--- src/rtl/apb_requester_if.sv ---
// Bundles the command, response and APB signals of apb_requester.
// master = the requester's view; slave = the command source / APB peripheral side.
interface apb_requester_if #(
  parameter int ADDR_WIDTH = 32,
  parameter int DATA_WIDTH = 32
);
  logic                  cmd_valid;
  logic                  cmd_ready;
  logic                  cmd_write;
  logic [ADDR_WIDTH-1:0] cmd_addr;
  logic [DATA_WIDTH-1:0] cmd_wdata;
  logic                  rsp_valid;
  logic                  rsp_ready;
  logic [DATA_WIDTH-1:0] rsp_rdata;
  logic                  rsp_err;
  logic [ADDR_WIDTH-1:0] PADDR;
  logic [DATA_WIDTH-1:0] PWDATA;
  logic                  PWRITE;
  logic                  PSEL;
  logic                  PENABLE;
  logic [DATA_WIDTH-1:0] PRDATA;
  logic                  PSLVERROR;
  logic                  PREADY;

  modport master (
    input  cmd_valid, cmd_write, cmd_addr, cmd_wdata, rsp_ready, PRDATA, PSLVERROR, PREADY,
    output cmd_ready, rsp_valid, rsp_rdata, rsp_err, PADDR, PWDATA, PWRITE, PSEL, PENABLE
  );

  modport slave (
    output cmd_valid, cmd_write, cmd_addr, cmd_wdata, rsp_ready, PRDATA, PSLVERROR, PREADY,
    input  cmd_ready, rsp_valid, rsp_rdata, rsp_err, PADDR, PWDATA, PWRITE, PSEL, PENABLE
  );
endinterface

--- src/rtl/apb_requester.sv ---
// APB initiator: one valid/ready command becomes one SETUP/ACCESS transfer and one response.
// Define APB_REQ_TIMEOUT_EN to abort ACCESS after TIMEOUT_CYCLES consecutive PREADY=0 cycles.
module apb_requester #(
  parameter int ADDR_WIDTH     = 32,
  parameter int DATA_WIDTH     = 32,
  parameter int TIMEOUT_CYCLES = 16
) (
  input logic              PCLK,
  input logic              PRESET,
  apb_requester_if.master  bus
);

  typedef enum logic [1:0] {
    ST_IDLE   = 2'd0,
    ST_SETUP  = 2'd1,
    ST_ACCESS = 2'd2
  } state_t;

  state_t                state_q, state_d;
  logic [ADDR_WIDTH-1:0] paddr_q, paddr_d;
  logic [DATA_WIDTH-1:0] pwdata_q, pwdata_d;
  logic                  pwrite_q, pwrite_d;
  logic                  psel_q, psel_d;
  logic                  penable_q, penable_d;
  logic                  rsp_valid_q, rsp_valid_d;
  logic [DATA_WIDTH-1:0] rsp_rdata_q, rsp_rdata_d;
  logic                  rsp_err_q, rsp_err_d;
  logic                  cmd_ready_s;

`ifdef APB_REQ_TIMEOUT_EN
  localparam int CNT_W = $clog2(TIMEOUT_CYCLES + 1);
  localparam logic [CNT_W-1:0] TMO_LAST = CNT_W'(TIMEOUT_CYCLES - 1);
  logic [CNT_W-1:0] tmo_cnt_q, tmo_cnt_d;
`endif

  // A new command is only taken once the previous response has left.
  assign cmd_ready_s = (state_q == ST_IDLE) && !rsp_valid_q;

  // Next-state and next-output logic.
  always_comb begin
    state_d     = state_q;
    paddr_d     = paddr_q;
    pwdata_d    = pwdata_q;
    pwrite_d    = pwrite_q;
    psel_d      = psel_q;
    penable_d   = penable_q;
    rsp_rdata_d = rsp_rdata_q;
    rsp_err_d   = rsp_err_q;
`ifdef APB_REQ_TIMEOUT_EN
    tmo_cnt_d   = tmo_cnt_q;
`endif
    if (rsp_valid_q && bus.rsp_ready) begin
      rsp_valid_d = 1'b0;
    end else begin
      rsp_valid_d = rsp_valid_q;
    end

    case (state_q)
      ST_IDLE: begin
        if (bus.cmd_valid && cmd_ready_s) begin
          paddr_d   = bus.cmd_addr;
          pwdata_d  = bus.cmd_wdata;
          pwrite_d  = bus.cmd_write;
          psel_d    = 1'b1;
          penable_d = 1'b0;
          state_d   = ST_SETUP;
`ifdef APB_REQ_TIMEOUT_EN
          tmo_cnt_d = {CNT_W{1'b0}};
`endif
        end else begin
          state_d = ST_IDLE;
        end
      end
      ST_SETUP: begin
        penable_d = 1'b1;
        state_d   = ST_ACCESS;
      end
      ST_ACCESS: begin
        if (bus.PREADY) begin
          rsp_rdata_d = pwrite_q ? {DATA_WIDTH{1'b0}} : bus.PRDATA;
          rsp_err_d   = bus.PSLVERROR;
          rsp_valid_d = 1'b1;
          psel_d      = 1'b0;
          penable_d   = 1'b0;
          state_d     = ST_IDLE;
        end
`ifdef APB_REQ_TIMEOUT_EN
        else if (tmo_cnt_q == TMO_LAST) begin
          rsp_rdata_d = {DATA_WIDTH{1'b0}};
          rsp_err_d   = 1'b1;
          rsp_valid_d = 1'b1;
          psel_d      = 1'b0;
          penable_d   = 1'b0;
          state_d     = ST_IDLE;
        end else begin
          tmo_cnt_d = tmo_cnt_q + CNT_W'(1);
        end
`else
        else begin
          state_d = ST_ACCESS;
        end
`endif
      end
      default: begin
        psel_d    = 1'b0;
        penable_d = 1'b0;
        state_d   = ST_IDLE;
      end
    endcase
  end

  // State and output registers; reset drops any transfer or pending response.
  always_ff @(posedge PCLK) begin
    if (PRESET) begin
      state_q     <= ST_IDLE;
      paddr_q     <= {ADDR_WIDTH{1'b0}};
      pwdata_q    <= {DATA_WIDTH{1'b0}};
      pwrite_q    <= 1'b0;
      psel_q      <= 1'b0;
      penable_q   <= 1'b0;
      rsp_valid_q <= 1'b0;
      rsp_rdata_q <= {DATA_WIDTH{1'b0}};
      rsp_err_q   <= 1'b0;
`ifdef APB_REQ_TIMEOUT_EN
      tmo_cnt_q   <= {CNT_W{1'b0}};
`endif
    end else begin
      state_q     <= state_d;
      paddr_q     <= paddr_d;
      pwdata_q    <= pwdata_d;
      pwrite_q    <= pwrite_d;
      psel_q      <= psel_d;
      penable_q   <= penable_d;
      rsp_valid_q <= rsp_valid_d;
      rsp_rdata_q <= rsp_rdata_d;
      rsp_err_q   <= rsp_err_d;
`ifdef APB_REQ_TIMEOUT_EN
      tmo_cnt_q   <= tmo_cnt_d;
`endif
    end
  end

  assign bus.cmd_ready = cmd_ready_s;
  assign bus.rsp_valid = rsp_valid_q;
  assign bus.rsp_rdata = rsp_rdata_q;
  assign bus.rsp_err   = rsp_err_q;
  assign bus.PADDR     = paddr_q;
  assign bus.PWDATA    = pwdata_q;
  assign bus.PWRITE    = pwrite_q;
  assign bus.PSEL      = psel_q;
  assign bus.PENABLE   = penable_q;

endmodule

--- src/flat_wrapper.sv ---
// flat-port wrapper written by rule: the top's interface ports become plain ports
module apb_requester_flat 
#(
  parameter int ADDR_WIDTH     = 32,
  parameter int DATA_WIDTH     = 32,
  parameter int TIMEOUT_CYCLES = 16
)
  (PCLK, PRESET, bus_cmd_valid, bus_cmd_write, bus_cmd_addr, bus_cmd_wdata, bus_rsp_ready, bus_PRDATA, bus_PSLVERROR, bus_PREADY, bus_cmd_ready, bus_rsp_valid, bus_rsp_rdata, bus_rsp_err, bus_PADDR, bus_PWDATA, bus_PWRITE, bus_PSEL, bus_PENABLE);
  apb_requester_if #(.ADDR_WIDTH(ADDR_WIDTH), .DATA_WIDTH(DATA_WIDTH)) bus_i ();
  input logic PCLK;
  input logic PRESET;
  input wire logic [$bits(bus_i.cmd_valid)-1:0] bus_cmd_valid;
  input wire logic [$bits(bus_i.cmd_write)-1:0] bus_cmd_write;
  input wire logic [$bits(bus_i.cmd_addr)-1:0] bus_cmd_addr;
  input wire logic [$bits(bus_i.cmd_wdata)-1:0] bus_cmd_wdata;
  input wire logic [$bits(bus_i.rsp_ready)-1:0] bus_rsp_ready;
  input wire logic [$bits(bus_i.PRDATA)-1:0] bus_PRDATA;
  input wire logic [$bits(bus_i.PSLVERROR)-1:0] bus_PSLVERROR;
  input wire logic [$bits(bus_i.PREADY)-1:0] bus_PREADY;
  output wire logic [$bits(bus_i.cmd_ready)-1:0] bus_cmd_ready;
  output wire logic [$bits(bus_i.rsp_valid)-1:0] bus_rsp_valid;
  output wire logic [$bits(bus_i.rsp_rdata)-1:0] bus_rsp_rdata;
  output wire logic [$bits(bus_i.rsp_err)-1:0] bus_rsp_err;
  output wire logic [$bits(bus_i.PADDR)-1:0] bus_PADDR;
  output wire logic [$bits(bus_i.PWDATA)-1:0] bus_PWDATA;
  output wire logic [$bits(bus_i.PWRITE)-1:0] bus_PWRITE;
  output wire logic [$bits(bus_i.PSEL)-1:0] bus_PSEL;
  output wire logic [$bits(bus_i.PENABLE)-1:0] bus_PENABLE;
  assign bus_i.cmd_valid = bus_cmd_valid;
  assign bus_i.cmd_write = bus_cmd_write;
  assign bus_i.cmd_addr = bus_cmd_addr;
  assign bus_i.cmd_wdata = bus_cmd_wdata;
  assign bus_i.rsp_ready = bus_rsp_ready;
  assign bus_i.PRDATA = bus_PRDATA;
  assign bus_i.PSLVERROR = bus_PSLVERROR;
  assign bus_i.PREADY = bus_PREADY;
  assign bus_cmd_ready = bus_i.cmd_ready;
  assign bus_rsp_valid = bus_i.rsp_valid;
  assign bus_rsp_rdata = bus_i.rsp_rdata;
  assign bus_rsp_err = bus_i.rsp_err;
  assign bus_PADDR = bus_i.PADDR;
  assign bus_PWDATA = bus_i.PWDATA;
  assign bus_PWRITE = bus_i.PWRITE;
  assign bus_PSEL = bus_i.PSEL;
  assign bus_PENABLE = bus_i.PENABLE;
  apb_requester #(.ADDR_WIDTH(ADDR_WIDTH), .DATA_WIDTH(DATA_WIDTH), .TIMEOUT_CYCLES(TIMEOUT_CYCLES)) u_core (.PCLK(PCLK), .PRESET(PRESET), .bus(bus_i));
endmodule
--- config.mk ---
export PLATFORM = ihp-sg13g2
export DESIGN_NAME = apb_requester_flat
export DESIGN_NICKNAME = d
export VERILOG_FILES = /design/src/rtl/apb_requester_if.sv /design/src/rtl/apb_requester.sv /design/src/flat_wrapper.sv
export SDC_FILE = /design/constraint.sdc
export NUM_CORES = 1
export LEC_CHECK = 0
export ABC_AREA = 1
export ABC_CLOCK_PERIOD_IN_PS = 800
export BUFFER_PORTS_ARGS = -buffer_cell sg13g2_buf_2
export CAP_MARGIN = 10
export CORE_UTILIZATION = 44
export DETAILED_ROUTE_END_ITERATION = 8
export GPL_ROUTABILITY_DRIVEN = 0
export HOLD_SLACK_MARGIN = 0.08
export MAX_ROUTING_LAYER = Metal4
export PLACE_DENSITY = 0.78
export SKIP_CTS_REPAIR_TIMING = 1
export SYNTH_ARGS = -nofsm -noshare
export SYNTH_HDL_FRONTEND = slang
export SYNTH_SLANG_ARGS = --single-unit
--- constraint.sdc ---
create_clock -name PCLK -period 0.8 [get_ports PCLK]
set_input_delay 0.12 -clock PCLK [delete_from_list [all_inputs] [get_ports PCLK]]
set_output_delay 0.12 -clock PCLK [all_outputs]
set_load 0.005 [all_outputs]
---- Word-level counts from Yosys, hierarchy flattened ----
Cells that the tools add are included.
word-level totals
  flip-flop bits (word level) ............. 103
  word-level logic and storage cells ...... 35
operators by class
  equal/unequal tests ..................... 4
  muxes and demuxes ....................... 12
  bitwise logic cells ..................... 1
  reductions and logical operators ........ 9
operators with widths
  cell                number
  $mux 32             1
  $mux 1              7
  $pmux 1 s3          2
  $pmux 2 s3          1
  $reduce_and 2->1    3
  $ne 2x2->1 const B  2
  $logic_and 1x1->1   3
  $reduce_and 3->1    1
  $eq 2x1->1 const B  1
  $eq 2x2->1 const B  1
  $logic_not 2->1     1
  $mux 2              1
  $logic_not 1->1     1
  $not 1->1           1

---- Depth between registers and ports, before layout ----
Gate-level depths: netlist of run 1.
  word-level depth ........................ 5
  mapped depth ............................ 8

---- Least setup slack after synthesis of run 1 ----
Ideal clock, no wire load.
  kind .................................... register -> register
  start point ............................. register u_core.state_q[0]
  end point ............................... register u_core.pwdata_q[10], in the netlist u_core.bus.PWDATA[10]
  data arrival time ....................... 0.713 ns
  path slack .............................. -0.037 ns
  cell stages (with the launch flop) ...... 8
  buffers on the path ..................... 3
  path through ............................ dfrbpq_1 nor2_2 nand3_1 buf_2 buf_4 buf_4 o21ai_1 a21oi_1
on the way
  word-level cells in the longest chain between the ends .. 4
ends and longest elaborated chain
  item                            line                                      source
  start, declared                 apb_requester.sv:19                       state_t state_q, state_d;
  start signal, assigned          apb_requester.sv:128                      state_q <= state_d;
  $logic_not 2->1 (*)             apb_requester.sv:37, apb_requester.sv:58
  $logic_and 1x1->1               apb_requester.sv:37                       assign cmd_ready_s = (state_q == ST_IDLE) && !rsp_valid_q;
  $logic_and 1x1->1               apb_requester.sv:60                       if (bus.cmd_valid && cmd_ready_s) begin
  $reduce_and 2->1 (no line) (*)  n/a
  end signal, assigned            apb_requester.sv:117                      pwdata_q <= {DATA_WIDTH{1'b0}};
  end signal, assigned            apb_requester.sv:130                      pwdata_q <= pwdata_d;
  end, declared                   apb_requester.sv:21                       logic [DATA_WIDTH-1:0] pwdata_q, pwdata_d;
Mark *: on every way between the ends. The rest lies on a longest branch, timed or not.
A chain may end at the register's enable or synchronous reset.

---- Worst setup path in the final report of run 1 ----
  start point ............................. register u_core.state_q[1]
  end point ............................... register u_core.paddr_q[8], in the netlist u_core.bus.PADDR[8]
on the way
  word-level cells in the longest chain between the ends .. 4
ends and longest elaborated chain
  item                            line                                      source
  $logic_not 2->1 (*)             apb_requester.sv:37, apb_requester.sv:58
  $logic_and 1x1->1               apb_requester.sv:37
  $logic_and 1x1->1               apb_requester.sv:60
  $reduce_and 2->1 (no line) (*)  n/a
  end signal, assigned            apb_requester.sv:116                      paddr_q <= {ADDR_WIDTH{1'b0}};
  end signal, assigned            apb_requester.sv:129                      paddr_q <= paddr_d;
  end, declared                   apb_requester.sv:20                       logic [ADDR_WIDTH-1:0] paddr_q, paddr_d;
Marked as above.

==> flow_metrics.py, run 1 <==
metrics = {
    "run_status": {
        "status": "finished, violations left",
        "violations": "fanout limit, setup timing",
    },
    "cts": {
        "root_buffer": "buf_4",
        "numCtsBuffers": 17,
        "cts_tree": "done",
        "cts.sinks": 103,
        "clk_latency_ns": 0.33,
        "cts_buffer_depth": 2,
        "h-tree-depth": 4,
        "path_clk_slew_ns": 0.04,
    },
    "final_layout": {
        "syn2layout_area_growth_pct": 69.7,
        "nets": 1031,
        "diodes": 0,
        "post-route-util": 0.762,
        "finish.instance_area_um2": 13500,
        "drive_above_1_share": 0.305,
        "nFillCells": 731,
    },
    "sta": {
        "finalCritPeriodShare": 1.37,
        "worstMarginPinSlew_ns": 0.186,
        "max_freq_mhz": 915,
        "setup_viol": 102,
        "worst_slack_ns": -0.293,
        "period_needed_ns": 1.09,
        "finClkSkew_ns": 0.00364,
        "rsz0062_at_grt": "true",
        "hold_violations": 0,
        "relSlewSlack": 0.926,
        "drv_slew": 0,
        "drv_fanout": 1,
    },
    "pwr": {
        "total_power_mw": 12.2,
        "peakVddDrop_v": 0.0187,
        "swShare": 0.181,
        "p_leak_nw": 392,
        "p_comb_frac": 0.144,
        "internal_power_mw": 10.0,
        "p_clk_frac": 0.239,
        "power.density_nw_per_um2": 904,
        "p_seq_frac": 0.617,
        "switchingPower_mw": 2.22,
    },
    "die": {
        "initial_utilization": 0.449,
        "num_rows": 35,
        "die_w_um": 170,
        "core_um2": 17800,
        "nWellTaps": 0,
        "io_pins": 205,
        "die_h_um": 170,
        "die_area_um2": 28800,
    },
    "synthesis": {
        "ys_seq_elements": 103,
        "yosys.area.top_type": "dfrbpq_1",
        "syn_inst": 460,
        "synthFlopType": "dfrbpq_1",
        "ys_seq_area_frac": 0.632,
        "yosysUniqueCellTypes": 16,
        "yosysWarnings": 1,
        "synth_top_area_frac": 0.632,
        "synth_area_per_cell_um2": 17.3,
        "synthTopCellsByArea": "dfrbpq_1 (63%), a21oi_1 (11%), o21ai_1 (7.6%), inv_1 (4.9%), nor3_1 (3.9%)",
        "synth_most_common_cell": "dfrbpq_1",
        "synth.cell_area_um2": 7980,
        "netlist_top_cells_count": "dfrbpq_1 (103), a21oi_1 (100), inv_1 (72)",
    },
    "worst_setup_path": {
        "arrival_ns": 1.30,
        "slowest_delay_ns": 0.20,
        "endpoint_kind": "register",
        "crit_slowest_cell": "dfrbpq_2",
        "crit_top_cell": "buf_4",
        "worst-path-buf-inv": 4,
        "cp_max_fo": 8,
        "path_cells": "nor2_2 -> nand3_1 -> buf_4 -> buf_16 -> buf_1 -> buf_4 -> o21ai_1 -> a21oi_1",
        "crit_type": "register to register",
        "start_kind": "register",
        "required_ns": 1.01,
        "crit_family": "buffers and inverters",
    },
    "detailed_routing": {
        "via_per_inst": 5.33,
        "drt_wl_total_um": 25400,
        "wl_metal2_um": 13900,
        "drcViolationCount": 0,
        "drt-pass1-iter-count": 4,
        "wl_metal3_um": 9610,
        "wire_per_inst_um": 27.0,
        "ant_nets": 0,
        "drtIter0Drc": 316,
        "wl_metal4_um": 1800,
        "via_count": 5015,
    },
    "placed_design": {
        "io_buffer_count": 204,
        "hpwl_um": 16500,
        "placed_area_um2": 11100,
    },
    "grt": {
        "grt_pass1_wl_um": 29600,
        "grt_overflow": 0,
        "grt_pass1_vias": 4311,
        "grt_usage": 0.126,
        "grt_max_degree": 17,
        "antenna_found_initial": 0,
    },
    "hold_path": {
        "hold_class": "input port to register",
    },
    "job": {
        "maxCapViolations": 0,
    },
}
-- worst paths after layout --
kind | start | to | slack [ns] | cells after the start
setup / recovery | u_core.state_q[1] | u_core.bus.PADDR[8] | -0.29 | 8
hold / removal | bus_cmd_wdata[2] | u_core.bus.PWDATA[2] | 0.05 | 3
setup reg to reg | u_core.state_q[1] | u_core.bus.PADDR[8] | -0.29 | 8
hold reg to reg | u_core.bus.PADDR[23] | u_core.bus.PADDR[23] | 0.29 | 2
-- cells by family (layout without fill, tap and decap cells) --
kind of cell	after synthesis	count (layout)	synth area share
buf+inv	109	488	0.0950
flops	103	103	0.632
compound gates	167	167	0.190
other cells	1	103	0.000910
simple gates	80	80	0.0819
-- power groups by stage --
stage / combinational [mW] / sequential, mW / clock, mW
5_1_grt: 1.90 / 7.57 / 3.21
3_3_place_gp: 1.20 / 7.60 / 0
2_1_floorplan: 0.513 / 7.59 / 0
3_5_place_dp: 1.24 / 7.62 / 0
6_report: 1.77 / 7.55 / 2.93
4_1_cts: 1.25 / 7.54 / 3.00
-- registers in the layout, indices dropped and copies added, names as in the netlist --
register and count:
u_core.bus.PENABLE 1, u_core.bus.PADDR 32, u_core.state_q 2, u_core.bus.rsp_rdata 32, u_core.bus.rsp_valid 1, u_core.bus.PWDATA 32
u_core.bus.rsp_err 1, u_core.bus.PWRITE 1, u_core.bus.PSEL 1
-- stage by stage --
step,TNS (ns),hold WS [ns],setup WS (ns),instances
floorplan,-0.440,0.248,-0.0129,562
global placement,-10.41,0.275,-0.141,804
detailed placement,-17.12,0.277,-0.239,804
CTS,-18.85,-0.0301,-0.254,836
global route,-25.38,0.0157,-0.337,941
finish,-19.22,0.0480,-0.293,941
-- tightest hold or removal path, cell delays in order --
cell	delay, ns
buf_2	0.05
o21ai_1	0.07
a21oi_1	0.06
-- area by class of cell --
cell class,count,area [µm²],area share
tie cells,103,748,0.0552
multi-input cells,247,2220,0.164
clock buffers,23,435,0.0322
repair buffers,383,4630,0.342
inverters,73,403,0.0297
flip-flops and latches,103,5050,0.373
clock inverters,9,49.0,0.00362
-- per-layer routing --
metal   share of wire  track usage  vias up
Metal5              0            -        -
Metal4          0.071      0.00221        0
Metal3           0.38        0.143      245
Metal2           0.55        0.228     2329
Metal1              -            -     2441
-- placed cells by master (no fill, tap or decap) --
| cell | Yosys | routed |
|---|---|---|
| a21oi_1 | 100 | 99 |
| a21oi_2 | 0 | 1 |
| buf_1 | 11 | 36 |
| buf_16 | 0 | 3 |
| buf_2 | 16 | 217 |
| buf_4 | 9 | 12 |
| buf_8 | 0 | 38 |
| dfrbpq_1 | 103 | 98 |
| dfrbpq_2 | 0 | 5 |
| dlygate4sd3_1 | 0 | 100 |
| inv_1 | 72 | 81 |
| inv_4 | 1 | 1 |
| nand2_1 | 5 | 2 |
| nand2_2 | 0 | 3 |
| nand2b_1 | 1 | 1 |
| nand3_1 | 2 | 2 |
| nor2_1 | 36 | 34 |
| nor2_2 | 1 | 3 |
| nor2b_2 | 0 | 1 |
| nor3_1 | 34 | 31 |
| nor3_2 | 0 | 3 |
| o21ai_1 | 67 | 67 |
| tiehi | 1 | 103 |
No activity file was read; power rests on OpenSTA's default activity.
==> inputs of run 2 (changes only) <==
Settings changed: CORE_ASPECT_RATIO set to 0.8.
==> run 2 against run 1 <==
Against the previous run: the run still ends with fanout limit, setup timing unresolved; critical path depth decreased by 1; register-to-register slack better by 0.08 ns; die area is 0.20% higher; non-clock buffer count grew 5; count of clock-buffer cells in the layout fell by 6; hold slack gained 0.043 ns; worst setup slack better by 0.081 ns; first-iteration DRC count up 9.2%; via count up 0.88%; clock skew barely moved; sequential power about the same; sequential share of layout area down 1.8 points; largest power group unchanged; highest routed layer unchanged.
==> flow_metrics.py, run 2 (synthesis gave the netlist of run 1 again) <==
metrics = {
    "die": {
        "nWellTaps": 0,
        "die_area_um2": 28800,
        "initial_utilization": 0.453,
        "io_pins": 205,
        "core_um2": 17600,
        "die_h_um": 155,
        "num_rows": 31,
        "die_w_um": 186,
    },
    "final_layout": {
        "post-route-util": 0.808,
        "layout_commonest_cell": "buf_2",
        "drive_above_1_share": 0.347,
        "diodes": 0,
        "final_cell_mix": "buf_2 (220), tiehi (103), dfrbpq_1 (100), dlygate4sd3_1 (99), a21oi_1 (82)",
        "nets": 1036,
        "syn2layout_area_growth_pct": 78.2,
    },
    "detailed_routing": {
        "wire_per_inst_um": 27.6,
        "drt-pass1-iter-count": 4,
        "ant_nets": 0,
        "via_per_inst": 5.38,
        "drtIter0Drc": 345,
        "via_count": 5059,
        "drcViolationCount": 0,
        "drt_wl_total_um": 25900,
    },
    "sta": {
        "relSlewSlack": 0.910,
        "worstMarginPinSlew_ns": 0.225,
        "worst_slack_ns": -0.212,
        "setup_viol": 101,
        "period_needed_ns": 1.01,
        "max_freq_mhz": 988,
        "drv_slew": 0,
        "finalCritPeriodShare": 1.26,
        "rsz0062_at_grt": "true",
        "drv_fanout": 1,
        "finClkSkew_ns": 0.00404,
        "hold_violations": 0,
    },
    "pwr": {
        "p_leak_nw": 366,
        "total_power_mw": 14.0,
        "peakVddDrop_v": 0.0117,
        "power.density_nw_per_um2": 984,
    },
    "cts": {
        "h-tree-depth": 4,
        "root_buffer": "buf_8",
        "cts_tree": "done",
        "cts_buffer_depth": 2,
        "cts.sinks": 103,
        "numCtsBuffers": 17,
        "path_clk_slew_ns": 0.03,
        "clk_latency_ns": 0.29,
    },
    "worst_setup_path": {
        "crit_type": "register to register",
        "cp_max_fo": 8,
        "arrival_ns": 1.18,
        "endpoint_kind": "register",
        "start_kind": "register",
        "required_ns": 0.97,
    },
    "hold_path": {
        "hold_class": "input port to register",
    },
    "grt": {
        "grt_pass1_wl_um": 29300,
        "grt_max_degree": 17,
        "antenna_found_initial": 0,
        "grt_pass1_vias": 4369,
        "grt_usage": 0.124,
        "grt_overflow": 0,
    },
    "run_status": {
        "violations": "fanout limit, setup timing",
        "status": "finished, violations left",
    },
    "placed_design": {
        "io_buffer_count": 204,
        "hpwl_um": 16100,
    },
    "job": {
        "maxCapViolations": 0,
    },
}
run 2: cell count changes in the layout (fill, tap and decap cells not counted), moves of 7 or more:
cell     change
a21oi_1     -17
a21oi_2     +17
nor3_1      -17
nor3_2      +17
buf_16      +15
buf_1        -8
buf_4        -7
run 2: layer usage:
| metal | global-route usage | up-vias | wire [µm] |
|---|---|---|---|
| Metal4 | 0 | 0 | 1260 |
| Metal2 | 0.219 | 2396 | 14400 |
| Metal3 | 0.148 | 207 | 10200 |
| Metal5 | - | - | 0 |
| Metal1 | - | 2456 | - |
run 2: layout make-up:
type,instances,area (µm²)
fillers,620,3390
repair buffers,388,4780
clock buffers,17,749
clock inverters,9,49.0
flip-flops and latches,103,5050
inverters,73,410
tie cells,103,748
multi-input cells,247,2430
run 2: critical path, stage by stage, from the launching register on:
cell and delay, ns:
dfrbpq_2 0.19, nor2_2 0.05, nand3_1 0.13, buf_8 0.13
buf_8 0.09, buf_8 0.08, o21ai_1 0.13, a21oi_1 0.07
run 2: path summary, 6_finish.rpt:
check                   startpoint                     to  slack [ns]  depth (start not counted)
max              u_core.state_q[1]    u_core.bus.PADDR[0]       -0.21                          7
min reg2reg  u_core.bus.PWDATA[30]  u_core.bus.PWDATA[30]        0.29                          2
max reg2reg      u_core.state_q[1]    u_core.bus.PADDR[0]       -0.21                          7
min                     bus_PREADY      u_core.state_q[1]        0.09                          4
run 2: stage by stage:
stage	area [µm²]	setup slack (ns)	setup TNS [ns]	hold WS, ns	std cells
CTS	11900	-0.166	-11.42	0.000451	836
global placement	11100	-0.101	-7.62	0.273	810
floorplan	8760	-0.0129	-0.440	0.248	562
finish	14200	-0.212	-14.56	0.0913	940
global route	14200	-0.297	-22.20	0.0871	940
detailed placement	11100	-0.158	-10.52	0.278	810
run 2: report_power, final:
| part | total [mW] | switching, mW | internal [mW] |
|---|---|---|---|
| Clock | 4.58 | 1.56 | 3.03 |
| Combinational | 1.84 | 0.820 | 1.02 |
| Sequential | 7.57 | 0.147 | 7.43 |
| Total | 14.0 | 2.52 | 11.5 |
==> inputs of run 3 (changes only) <==
Settings changed: CORE_UTILIZATION 44 to 35, PLACE_DENSITY 0.78 to unset.
==> run 3 against run 2 <==
Against the previous run: the run still ends with fanout limit, setup timing unresolved; critical endpoint is now u_core.bus.PWDATA[3]; sequential power is essentially flat; worst setup slack lost 0.0066 ns; flip-flop and latch count is the same; count of clock-buffer cells in the layout grew 6; critical path depth grew 1; design area grew 0.12%; clock power grew 1%; sequential share of layout area shrank 0.054 points; die area grew 20%.
==> flow_metrics.py, run 3 (synthesis gave the netlist of run 1 again) <==
metrics = {
    "sta": {
        "finClkSkew_ns": 0.00252,
        "max_freq_mhz": 982,
        "drv_slew": 0,
        "worst_slack_ns": -0.218,
        "setup_viol": 101,
        "finalCritPeriodShare": 1.27,
        "relSlewSlack": 0.933,
        "whs_ns": 0.0575,
        "drv_fanout": 1,
        "rsz0062_at_grt": "true",
        "worstMarginPinSlew_ns": 0.169,
        "period_needed_ns": 1.02,
        "hold_violations": 0,
    },
    "run_status": {
        "status": "finished, violations left",
        "violations": "fanout limit, setup timing",
    },
    "grt": {
        "grt_overflow": 0,
        "grt_usage": 0.106,
        "grt_max_degree": 17,
        "antenna_found_initial": 0,
        "grt_pass1_vias": 4361,
        "grt_pass1_wl_um": 29500,
    },
    "detailed_routing": {
        "via_count": 4613,
        "ant_nets": 0,
        "wl_metal2_um": 12400,
        "wl_metal4_um": 357,
        "drt_wl_total_um": 22600,
        "drt-pass1-iter-count": 4,
        "drcViolationCount": 0,
        "wire_per_inst_um": 23.7,
        "drtIter0Drc": 143,
        "wl_metal3_um": 9870,
        "via_per_inst": 4.85,
    },
    "final_layout": {
        "nFillCells": 1067,
        "final_cell_mix": "buf_2 (219), tiehi (103), dfrbpq_1 (101), dlygate4sd3_1 (98), a21oi_1 (96)",
        "layout.area.seq_um2": 5050,
        "drive_above_1_share": 0.313,
        "layout_commonest_cell": "buf_2",
        "multi_input_area_um2": 2300,
        "final_cells": 952,
        "syn2layout_area_growth_pct": 78.4,
        "nets": 1042,
        "finish.instance_area_um2": 14200,
        "diodes": 0,
    },
    "die": {
        "io_pins": 205,
        "die_w_um": 204,
        "die_area_um2": 34700,
        "num_rows": 35,
        "initial_utilization": 0.358,
        "core_um2": 22300,
        "die_h_um": 170,
        "nWellTaps": 0,
    },
    "cts": {
        "root_buffer": "buf_8",
        "clk_latency_ns": 0.29,
        "cts_tree": "done",
        "numCtsBuffers": 17,
        "cts.sinks": 103,
        "h-tree-depth": 4,
        "path_clk_slew_ns": 0.03,
        "cts_buffer_depth": 2,
    },
    "pwr": {
        "power.density_nw_per_um2": 985,
        "p_clk_frac": 0.331,
        "internal_power_mw": 11.6,
        "peakVddDrop_v": 0.0251,
        "swShare": 0.172,
        "p_seq_frac": 0.539,
        "p_comb_frac": 0.130,
        "p_leak_nw": 645,
        "switchingPower_mw": 2.41,
    },
    "placed_design": {
        "hpwl_um": 16700,
        "io_buffer_count": 204,
        "placed_area_um2": 11100,
        "dp.cells": 813,
    },
    "worst_setup_path": {
        "required_ns": 0.97,
        "start_kind": "register",
        "arrival_ns": 1.18,
        "cp_max_fo": 7,
        "endpoint_kind": "register",
        "crit_type": "register to register",
    },
    "job": {
        "maxCapViolations": 0,
    },
    "hold_path": {
        "hold_class": "input port to register",
    },
}
run 3: per-layer routing:
metal,up-vias,part of all wire,track usage
Metal1,2463,-,-
Metal2,2070,0.55,0.178
Metal3,80,0.44,0.130
Metal4,0,0.016,0.000262
Metal5,-,0,-
run 3: power by group through the flow:
stage	combinational (mW)	clock, mW	sequential, mW
5_1_grt	1.97	4.94	7.59
2_1_floorplan	0.513	0	7.59
6_report	1.83	4.64	7.56
3_3_place_gp	1.20	0	7.61
3_5_place_dp	1.23	0	7.62
4_1_cts	1.24	4.74	7.56
run 3: layout make-up:
class,count,share of cell area
multi-input combinational,247,0.161
clock inverter,9,0.00344
clock buffer,23,0.0557
timing repair buffer,394,0.344
tie,103,0.0525
inverter,73,0.0283
sequential,103,0.355
run 3: final timing paths:
kind                               from  cells after the start  slack [ns]               endpoint
setup reg to reg      u_core.state_q[1]                      8       -0.22   u_core.bus.PWDATA[3]
hold / removal         bus_cmd_addr[23]                      3        0.06   u_core.bus.PADDR[23]
setup / recovery      u_core.state_q[1]                      8       -0.22   u_core.bus.PWDATA[3]
hold reg to reg   u_core.bus.PWDATA[24]                      2        0.28  u_core.bus.PWDATA[24]
run 3: stage by stage:
stage	total power [mW]	TNS [ns]	util	worst slack, ns
2_1_floorplan	8.11	-0.440	-	-0.0129
3_3_place_gp	8.81	-13.89	0.499	-0.196
3_5_place_dp	8.86	-17.12	0.499	-0.234
4_1_cts	13.5	-18.62	0.537	-0.244
5_1_grt	14.5	-18.91	0.639	-0.264
6_report	14.0	-12.98	0.639	-0.218
run 3: critical path, stage by stage, from the launching register on:
cell and delay (ns):
dfrbpq_2 0.19, nor2_2 0.06, nand3_1 0.10, buf_4 0.11
buf_16 0.08, buf_16 0.08, buf_4 0.09, o21ai_1 0.11
a21oi_1 0.07
